**src/rtl/encoder_8x3_seq.sv**
```systemverilog
// Sequential 8-to-3 encoder with a pending-request register, valid/ready output and overflow pulse.
// Optional round-robin selection is enabled with the ENC_ROUND_ROBIN_EN macro.
module encoder_8x3_seq (
    input  logic       clk,
    input  logic       rst,
    input  logic [7:0] D,
    input  logic       RDY,
    output logic       A,
    output logic       B,
    output logic       C,
    output logic       V,
    output logic       OVF
);

    // Handshake: {A,B,C} is offered while V=1 and is consumed in any cycle
    // where V=1 and RDY=1; while V=1 and RDY=0 the code and V stay frozen.
    logic [7:0] p_q;
    logic [7:0] s;
    logic [7:0] sel_onehot;
    logic [2:0] code_q;
    logic [2:0] sel;
    logic       sel_found;
    logic       load;
    logic       v_q;
    logic       ovf_q;

    assign s          = p_q | D;
    assign load       = ~v_q | RDY;
    assign sel_found  = |s;
    assign sel_onehot = 8'b0000_0001 << sel;

`ifdef ENC_ROUND_ROBIN_EN
    logic [2:0] lst_q;
    logic [2:0] start;

    assign start = lst_q - 3'd1;

    // Walk from the farthest candidate to the nearest so the nearest set bit
    // below the last grant (wrapping) ends up selected.
    always_comb begin
        sel = 3'd0;
        for (int k = 7; k >= 0; k--) begin
            if (s[start - 3'(k)]) begin
                sel = start - 3'(k);
            end
        end
    end

    always_ff @(posedge clk) begin
        if (rst) begin
            lst_q <= 3'd0;
        end else if (load && sel_found) begin
            lst_q <= sel;
        end
    end
`else
    always_comb begin
        sel = 3'd0;
        for (int i = 0; i < 8; i++) begin
            if (s[i]) begin
                sel = 3'(i);
            end
        end
    end
`endif

    always_ff @(posedge clk) begin
        if (rst) begin
            p_q    <= 8'd0;
            code_q <= 3'd0;
            v_q    <= 1'b0;
            ovf_q  <= 1'b0;
        end else begin
            ovf_q <= |(D & p_q);
            if (load) begin
                if (sel_found) begin
                    code_q <= sel;
                    v_q    <= 1'b1;
                    p_q    <= s & ~sel_onehot;
                end else begin
                    v_q <= 1'b0;
                    p_q <= 8'd0;
                end
            end else begin
                p_q <= s;
            end
        end
    end

    assign A   = code_q[2];
    assign B   = code_q[1];
    assign C   = code_q[0];
    assign V   = v_q;
    assign OVF = ovf_q;

endmodule

```
**config.mk**
```make
export PLATFORM = asap7
export DESIGN_NAME = encoder_8x3_seq
export DESIGN_NICKNAME = d
export VERILOG_FILES = /design/src/rtl/encoder_8x3_seq.sv
export SDC_FILE = /design/constraint.sdc
export NUM_CORES = 1
export LEC_CHECK = 0
export BUFFER_PORTS_ARGS = -buffer_cell BUFx3_ASAP7_75t_R
export CORE_MARGIN = 1
export CORE_UTILIZATION = 57
export CORNER = TC
export DETAILED_ROUTE_END_ITERATION = 8
export GPL_TIMING_DRIVEN = 0
export MAX_ROUTING_LAYER = M5
export PLACE_DENSITY = 0.83
export SKIP_CTS_REPAIR_TIMING = 1
export SLEW_MARGIN = 25
export SYNTH_ARGS = -nofsm -noshare
export SYNTH_HDL_FRONTEND = slang
export SYNTH_SLANG_ARGS = --single-unit
```
**constraint.sdc**
```tcl
# times in ps, capacitances in fF
create_clock -name clk -period 390 [get_ports clk]
set_input_delay 78 -clock clk [delete_from_list [all_inputs] [get_ports clk]]
set_output_delay 78 -clock clk [all_outputs]
set_load 2 [all_outputs]
```
==> results.py, run 1 <==
metrics = {
    "worst_setup_path": {
        "worst-path-max-fanout": 4,
        "crit_required_ps": 420,
        "crit_type": "reg -> reg",
        "start_kind": "register",
        "regToRegEndpoint": "code_q[2]",
        "arrival_ps": 272,
        "regToRegSetupSlack_ps": 148,
        "critPathCaptureType": "register",
        "timing.rr.start": "p_q[5]",
        "rr_worst_depth": 5,
    },
    "timing": {
        "post-route-period-util_pct": 62.1,
        "fmax_ghz": 4.13,
        "fin_skew_ps": 3.08,
        "worst_pin_slew_ps": 57.3,
        "slew_violations": 0,
        "finalHoldViolations": 0,
        "setup_violations": 0,
        "period_needed_ps": 242,
        "rsz0062_at_grt": "no",
        "finalSetupTns_ps": 0,
        "max_slew_margin_pct": 82.1,
    },
    "logic_synthesis": {
        "ys_seq_area_share_pct": 37.3,
        "ys_top_cells_by_count": "INVx1, DFFHQNx1, NOR2x1",
        "synthAdderAreaFrac_pct": 0,
        "ys_ff_latch": 13,
        "yosysWarnings": 1,
        "syn_inst": 82,
        "synthXorXnorAreaFrac_pct": 0,
        "netlist.area_leader.share_pct": 37.3,
        "synth.most_common_cell": "INVx1",
        "yosys.area.top_type": "DFFHQNx1",
        "netlist_top_cells_area": "DFFHQNx1, INVx1, OA211x2",
        "synth_comb_area_leader": "compound AO/OA/AOI/OAI gates",
        "postSynthNetCount": 93,
        "synth_cell_type_count": 27,
        "ys.flop_type": "DFFHQNx1",
        "synthArstFlopShare_pct": 0,
        "syn_avg_cell_area_um2": 0.124,
        "synth_simple_gate_area_share_pct": 25.7,
        "synth_compound_area_share_pct": 26.1,
        "syn-cell-area_um2": 10.2,
    },
    "min_path": {
        "worstHoldPathCells": 2,
        "min_to": "code_q[1]",
        "hold_path.startpoint": "rst",
        "worstHoldPathType": "in -> reg",
    },
    "floorplanning": {
        "die_w_um": 6.22,
        "die_area_um2": 38.7,
        "fp-row-count": 15,
        "start_util_pct": 60.3,
        "pin_count": 16,
        "core_area_um2": 16.8,
        "chipHeight_um": 6.22,
    },
    "cts": {
        "htree_levels": 1,
        "cts_sinks": 13,
        "clock_latency_ps": 42,
        "cts_tree": "done",
        "cts_root_buf": "BUFx2",
        "cts_buffers": 3,
        "cts_buffer_depth": 2,
        "path_clk_slew_ps": 25,
    },
    "pwr": {
        "p_per_area_nw_per_um2": 6990,
        "p_leak_uw": 0.00917,
        "ir_drop_v": 0.00235,
    },
    "placement": {
        "place.gp.congestion": 0.540,
        "placed_area_um2": 12.3,
        "numPortBuffers": 14,
        "post-dp-hpwl_um": 149,
    },
    "finish": {
        "multi_input_area_um2": 5.26,
        "final.fill_count": 93,
        "area_growth_pct": 23.5,
        "drive_gt1_share_pct": 38.0,
        "antenna_cells": 0,
        "nets": 112,
        "post-route-cell-area_um2": 12.6,
        "seq_area_um2": 3.79,
    },
    "detailed_routing": {
        "first_pass_iters": 2,
        "ant_nets": 0,
        "vias": 818,
        "route.detailed.drc": 0,
        "avgViaCountPerCell": 6.29,
        "drt_wl_total_um": 185,
        "routedWlPerCell_um": 1.42,
        "drtIter0Drc": 21,
    },
    "grt": {
        "grt_pass1_wl_um": 319,
        "overflow": 0,
        "grt_max_degree": 9,
        "grt_pass1_vias": 793,
        "grt_usage_pct": 8.76,
    },
    "run": {
        "maxCapViolations": 0,
    },
    "status": {
        "outcome": "finished, final reports clean",
    },
}
==> power breakdown <==
part	internal [uW]	leakage, uW	total, uW	switching, uW
clock network	10.4	0.000273	23.5	13.1
registers	41.9	0.00297	43.6	1.66
logic	10.2	0.00593	20.6	10.4
total	62.5	0.00917	87.7	25.2
==> worst max-delay path by stage <==
stage,endpoint,from
2_1_floorplan,code_q[2],D[6]
3_3_place_gp,code_q[2],D[6]
3_5_place_dp,code_q[2],D[6]
4_1_cts,code_q[2],p_q[5]
5_1_grt,code_q[2],p_q[5]
6_report,code_q[2],p_q[5]
==> cell usage in the layout (no fill, tap or decap), drive strengths merged <==
cell / instances
INV: 21
BUF: 20
DFFHQN: 13
OR4: 7
NOR2: 5
OA211: 4
NAND2: 4
OA21: 3
AND3: 3
OR3: 3
AO221: 3
AO22: 2
AOI211: 2
AND2: 2
OR2: 1
AND4: 1
AOI21: 1
OAI22: 1
AOI221: 1
OA221: 1
OR5: 1
AO32: 1
==> kinds of logic (layout without fill, tap and decap cells) <==
group / count (synthesis) / in the layout
buffers and inverters: 23 / 41
AOI/OAI and AO/OA: 19 / 19
DFF: 13 / 13
and+or+nand+nor: 27 / 27
==> area by class of cell <==
type | instances | area share, %
Multi-Input combinational cell | 46 | 41.9
Sequential cell | 13 | 30.2
Timing Repair Buffer | 14 | 9.76
Inverter | 21 | 7.55
Tap cell | 30 | 6.97
Clock buffer | 4 | 2.32
Buffer | 2 | 1.28
==> per-stage QoR <==
stage               hold WS, ps  power [uW]  instances  setup slack (ps)  util (%)
floorplan                  56.5        59.1         82               145         -
global route               54.9        90.0        130               142      74.5
finish                     56.2        87.7        130               148      74.5
global placement           58.3        65.3        126               120      72.8
CTS                        55.8        87.7        130               150      74.5
detailed placement         59.5        65.6        126               120      72.8
==> routing by layer <==
metal / up-vias / share of wire (%) / global-route usage, % / routed length (um)
M7: - / 0 / - / 0
M6: 0 / 0 / - / 0
M5: 0 / 5.4 / 3.33 / 10
M4: 13 / 11 / 2.43 / 21
M3: 67 / 47 / 13.5 / 87
M2: 415 / 35 / 13.6 / 65
M1: 323 / - / - / -
==> state kept, by name (all words and copies together), names as in the netlist <==
name	cells
OVF	1
V	1
code_q	3
p_q	8
==> worst max-delay path: stages (launching register included) <==
cell	delay, ps
DFFHQNx1	64
INVx1	18
OR4x1	49
OR4x2	55
NAND2x2	18
AO32x1	25
Note: power is estimated with default switching activity, not from simulation.
==> run 2: changes to the inputs <==
--- a/config.mk
+++ b/config.mk
@@ -7,12 +7,12 @@
 export LEC_CHECK = 0
 export BUFFER_PORTS_ARGS = -buffer_cell BUFx3_ASAP7_75t_R
 export CORE_MARGIN = 1
-export CORE_UTILIZATION = 57
+export CORE_UTILIZATION = 53
 export CORNER = TC
 export DETAILED_ROUTE_END_ITERATION = 8
 export GPL_TIMING_DRIVEN = 0
 export MAX_ROUTING_LAYER = M5
-export PLACE_DENSITY = 0.83
+export PLACE_DENSITY = 0.78
 export SKIP_CTS_REPAIR_TIMING = 1
 export SLEW_MARGIN = 25
 export SYNTH_ARGS = -nofsm -noshare
==> constraint.sdc (replaced) <==
# times in ps, capacitances in fF
create_clock -name clk -period 250 [get_ports clk]
set_input_delay 50 -clock clk [delete_from_list [all_inputs] [get_ports clk]]
set_output_delay 50 -clock clk [all_outputs]
set_load 2 [all_outputs]
==> run 2 against run 1 <==
Effect of this change:
- non-clock buffer count did not move
- sequential power rose by 56%
- highest routed layer unchanged
- wire length rose by 1.6%
- combinational power rose by 56%
- sequential cell count did not move
- final cell count did not move
- first-iteration DRC count fell by 38%
==> results.py, run 2 (same netlist as run 1, synthesis figures left out) <==
metrics = {
    "status": {
        "outcome": "finished, final reports clean",
    },
    "finish": {
        "antenna_cells": 0,
        "most-common-layout-cells": "INVx1, BUFx3, DFFHQNx1, NOR2x1, BUFx2",
        "top_register": "p_q",
        "largest_reg_flops": 8,
        "reg_top3": "p_q (8), code_q (3)",
        "drive_gt1_share_pct": 38.0,
        "area_growth_pct": 23.5,
        "nets": 112,
        "final_common_cell": "INVx1",
        "post-route-cell-area_um2": 12.6,
    },
    "timing": {
        "slew_violations": 0,
        "rsz0062_at_grt": "no",
        "setup_violations": 0,
        "finalHoldViolations": 0,
        "worst_pin_slew_ps": 56.8,
        "post-route-period-util_pct": 96.8,
        "max_slew_margin_pct": 82.2,
        "fin_skew_ps": 2.56,
        "period_needed_ps": 242,
        "fmax_ghz": 4.13,
        "finalSetupTns_ps": 0,
    },
    "min_path": {
        "min_to": "p_q[2]",
        "worstHoldPathCells": 2,
        "worstHoldPathType": "in -> reg",
        "hold_path.startpoint": "rst",
    },
    "pwr": {
        "p_leak_uw": 0.00917,
        "ir_drop_v": 0.00352,
        "total_power_uw": 137,
        "p_per_area_nw_per_um2": 10900,
    },
    "grt": {
        "top_usage_layer": "M3",
        "m3_usage_pct": 12.3,
        "overflow": 0,
        "grt_usage_pct": 7.69,
        "grt_pass1_vias": 788,
        "grt_pass1_wl_um": 315,
        "grtUsagem2_pct": 12.2,
        "gr-usage-m4_pct": 1.63,
        "grt_max_degree": 9,
    },
    "detailed_routing": {
        "vias": 807,
        "ant_nets": 0,
        "drt_wl_total_um": 188,
        "route.detailed.drc": 0,
        "route.m3.wl_um": 94,
        "drtIter0Drc": 13,
        "routedWlPerCell_um": 1.45,
        "avgViaCountPerCell": 6.21,
        "first_pass_iters": 2,
        "wl_m2_um": 77,
        "wl_m4_um": 9,
    },
    "floorplanning": {
        "start_util_pct": 58.1,
        "core_area_um2": 17.5,
        "die_area_um2": 40.7,
        "chipHeight_um": 6.38,
        "fp-row-count": 15,
        "pin_count": 16,
        "die_w_um": 6.38,
    },
    "worst_setup_path": {
        "regToRegSetupSlack_ps": 8,
        "start_kind": "register",
        "cp_slowest_stage_delay_ps": 63,
        "timing.rr.start": "p_q[5]",
        "critPathBufInv": 1,
        "crit_required_ps": 280,
        "rr_worst_depth": 5,
        "crit_family": "simple AND/OR/NAND/NOR gates",
        "worst-path-max-fanout": 4,
        "arrival_ps": 272,
        "critPathCaptureType": "register",
        "regToRegEndpoint": "code_q[2]",
        "crit_type": "reg -> reg",
        "crit_chain": "INVx1, OR4x1, OR4x2, NAND2x2, AO32x1",
        "slowest_stage": "DFFHQNx1",
    },
    "cts": {
        "cts_root_buf": "BUFx2",
        "cts_tree": "done",
        "cts_sinks": 13,
        "cts_buffers": 3,
        "clock_latency_ps": 42,
        "path_clk_slew_ps": 25,
        "htree_levels": 1,
        "cts_buffer_depth": 2,
    },
    "placement": {
        "placed_area_um2": 12.3,
        "post-dp-hpwl_um": 151,
        "place.gp.congestion": 0.533,
        "numPortBuffers": 14,
    },
    "run": {
        "maxCapViolations": 0,
    },
}
run 2: cell counts in the layout (fill, tap and decap cells not counted):
Identical to the previous run, type by type.
run 2: area by class of cell:
class	instances	area (um2)
Inverter	21	0.948
Fill cell	97	4.94
Clock buffer	4	0.292
Sequential cell	13	3.79
Timing Repair Buffer	14	1.22
Tap cell	30	0.875
Buffer	2	0.160
Multi-Input combinational cell	46	5.26
run 2: routing by layer:
metal	share of wire [%]	vias to the layer above
M7	0	-
M6	0	0
M5	3.7	0
M4	4.8	14
M3	50	42
M2	41	428
M1	-	323
run 2: worst max-delay path by stage:
stage	slack [ps]	to	startpoint	cells past startpoint
after detailed placement	7	code_q[2]	D[6]	5
after global placement	7	code_q[2]	D[6]	5
after CTS	11	code_q[2]	p_q[5]	5
after floorplan	19	code_q[2]	p_q[5]	5
after global routing	3	code_q[2]	p_q[5]	5
final	8	code_q[2]	p_q[5]	5
run 2: worst reg2reg max path, delay by kind of cell (launching register included):
family / cells / stage delay, ps
DFF: 1 / 63
AOI/OAI and AO/OA: 1 / 25
and+or+nand+nor: 3 / 124
buffers and inverters: 1 / 18
run 2: where the power goes:
group          internal [uW]  switching [uW]  total, uW  leakage (uW)
Clock                   16.3            20.4       36.6      0.000273
Sequential              65.4            2.68       68.1       0.00297
Combinational           15.9            16.2       32.1       0.00593
Total                   97.5            39.3        137       0.00917
run 2: per-stage QoR:
step / instances / hold WS, ps / utilization, % / setup WS, ps
after global placement: 126 / 58.3 / 70.1 / 7.29
after floorplan: 82 / 56.5 / - / 19.4
after CTS: 130 / 29.1 / 71.8 / 11.2
after detailed placement: 126 / 61.9 / 70.1 / 7.44
after global routing: 130 / 29.2 / 71.8 / 2.73
final: 130 / 29.2 / 71.8 / 8.05
==> run 3: changes to the inputs <==
--- a/config.mk
+++ b/config.mk
@@ -7,14 +7,16 @@
 export LEC_CHECK = 0
 export BUFFER_PORTS_ARGS = -buffer_cell BUFx3_ASAP7_75t_R
 export CORE_MARGIN = 1
-export CORE_UTILIZATION = 53
+export CORE_UTILIZATION = 50
 export CORNER = TC
 export DETAILED_ROUTE_END_ITERATION = 8
+export GPL_ROUTABILITY_DRIVEN = 0
 export GPL_TIMING_DRIVEN = 0
 export MAX_ROUTING_LAYER = M5
-export PLACE_DENSITY = 0.78
+export PLACE_DENSITY = 0.75
 export SKIP_CTS_REPAIR_TIMING = 1
 export SLEW_MARGIN = 25
 export SYNTH_ARGS = -nofsm -noshare
 export SYNTH_HDL_FRONTEND = slang
 export SYNTH_SLANG_ARGS = --single-unit
+export TNS_END_PERCENT = 100
==> run 3 against run 2 <==
Effect of this change:
- critical path depth unchanged
- critical endpoint unchanged
- highest routed layer unchanged
- maximum frequency about the same
- via count down 3.3%
- largest cell class unchanged
==> results.py, run 3 (same netlist as run 1, synthesis figures left out) <==
metrics = {
    "finish": {
        "top_register": "p_q",
        "area_growth_pct": 24.1,
        "antenna_cells": 0,
        "largest_reg_flops": 8,
        "final_util_pct": 65.1,
        "most-common-layout-cells": "INVx1, BUFx3, DFFHQNx1, NOR2x1, BUFx2",
        "reg_top3": "p_q (8), code_q (3)",
        "drive_gt1_share_pct": 38.0,
        "final_common_cell": "INVx1",
        "nets": 112,
    },
    "cts": {
        "cts_sinks": 13,
        "cts_tree": "done",
        "htree_levels": 1,
        "cts_buffer_depth": 2,
        "cts_buffers": 3,
        "path_clk_slew_ps": 24,
        "clock_latency_ps": 42,
        "cts_root_buf": "BUFx2",
    },
    "timing": {
        "finalSetupTns_ps": 0,
        "setup_slack_ps": 8.28,
        "fin_skew_ps": 2.57,
        "finalHoldViolations": 0,
        "rsz0062_at_grt": "no",
        "max_slew_margin_pct": 82.7,
        "slew_violations": 0,
        "post-route-period-util_pct": 96.7,
        "setup_violations": 0,
        "worst_pin_slew_ps": 55.3,
        "period_needed_ps": 242,
        "fmax_ghz": 4.14,
    },
    "worst_setup_path": {
        "slowest_stage": "DFFHQNx1",
        "critPathCaptureType": "register",
        "arrival_ps": 272,
        "start_kind": "register",
        "regToRegSetupSlack_ps": 8,
        "crit_type": "reg -> reg",
        "worst-path-max-fanout": 4,
        "crit_chain": "INVx1, OR4x1, OR4x2, NAND2x2, AO32x1",
        "cp_slowest_stage_delay_ps": 63,
        "crit_required_ps": 280,
    },
    "detailed_routing": {
        "drtIter0Drc": 16,
        "ant_nets": 0,
        "first_pass_iters": 3,
        "avgViaCountPerCell": 5.91,
        "vias": 780,
        "drt_wl_total_um": 191,
        "routedWlPerCell_um": 1.45,
        "route.detailed.drc": 0,
    },
    "placement": {
        "numPortBuffers": 14,
        "pre_cts_slack_ps": 5.85,
        "post-dp-hpwl_um": 156,
    },
    "pwr": {
        "p_leak_uw": 0.00917,
        "ir_drop_v": 0.00286,
        "p_per_area_nw_per_um2": 10800,
        "total_power_uw": 137,
    },
    "floorplanning": {
        "fp-row-count": 16,
        "start_util_pct": 52.5,
        "die_w_um": 6.51,
        "die_area_um2": 42.4,
        "chipHeight_um": 6.51,
        "core_area_um2": 19.4,
        "pin_count": 16,
    },
    "run": {
        "maxCapViolations": 0,
    },
    "grt": {
        "grt_pass1_vias": 822,
        "grt_usage_pct": 8.15,
        "overflow": 0,
        "grt_pass1_wl_um": 334,
        "grt_max_degree": 9,
    },
    "status": {
        "outcome": "finished, final reports clean",
    },
    "min_path": {
        "worstHoldPathType": "in -> reg",
    },
}
==> run 3: cell counts in the layout (fill, tap and decap cells not counted) <==
Identical to the previous run, type by type.
==> run 3: per-layer routing <==
layer  share of wire (%)  wire [um]  global-route usage, %  up-vias
M7                     0          0                      -        -
M6                     0          0                      -        0
M5                   6.3         12                   3.69        0
M4                   4.2          8                   1.20       16
M3                    49         94                   13.0       32
M2                    40         76                   12.6      409
M1                     -          -                      -      323
==> run 3: cell type report <==
class,count,area (um2)
Fill cell,100,6.75
Multi-Input combinational cell,46,5.26
Sequential cell,13,3.79
Timing Repair Buffer,14,1.22
Inverter,21,0.948
Tap cell,32,0.933
Clock buffer,4,0.292
Buffer,2,0.160
==> run 3: worst max-delay path: cells and delay by family (launching register included) <==
kind	cells	cell delay [ps]
AND/OR/NAND/NOR	3	123
flip-flops	1	63
AO/OA/AOI/OAI	1	26
buffers and inverters	1	18
==> run 3: metrics by stage <==
stage	std cells	hold WS (ps)	cell area, um2
2_1_floorplan	82	56.5	10.2
3_3_place_gp	128	58.6	12.3
3_5_place_dp	128	62.3	12.3
4_1_cts	132	28.0	12.6
5_1_grt	132	26.5	12.6
6_report	132	28.8	12.6
==> run 3: worst paths after layout <==
check	startpoint	end	depth (start not counted)
hold / removal	rst	p_q[2]	2
setup reg to reg	p_q[5]	code_q[2]	5
hold reg to reg	code_q[0]	code_q[0]	1
setup / recovery	p_q[5]	code_q[2]	5
==> run 3: report_power, final <==
part           internal (uW)  total (uW)  switching (uW)
clock                   16.2        36.5            20.2
sequential              65.4        68.0            2.58
combinational           15.9        32.2            16.3
total                   97.5         137            39.1
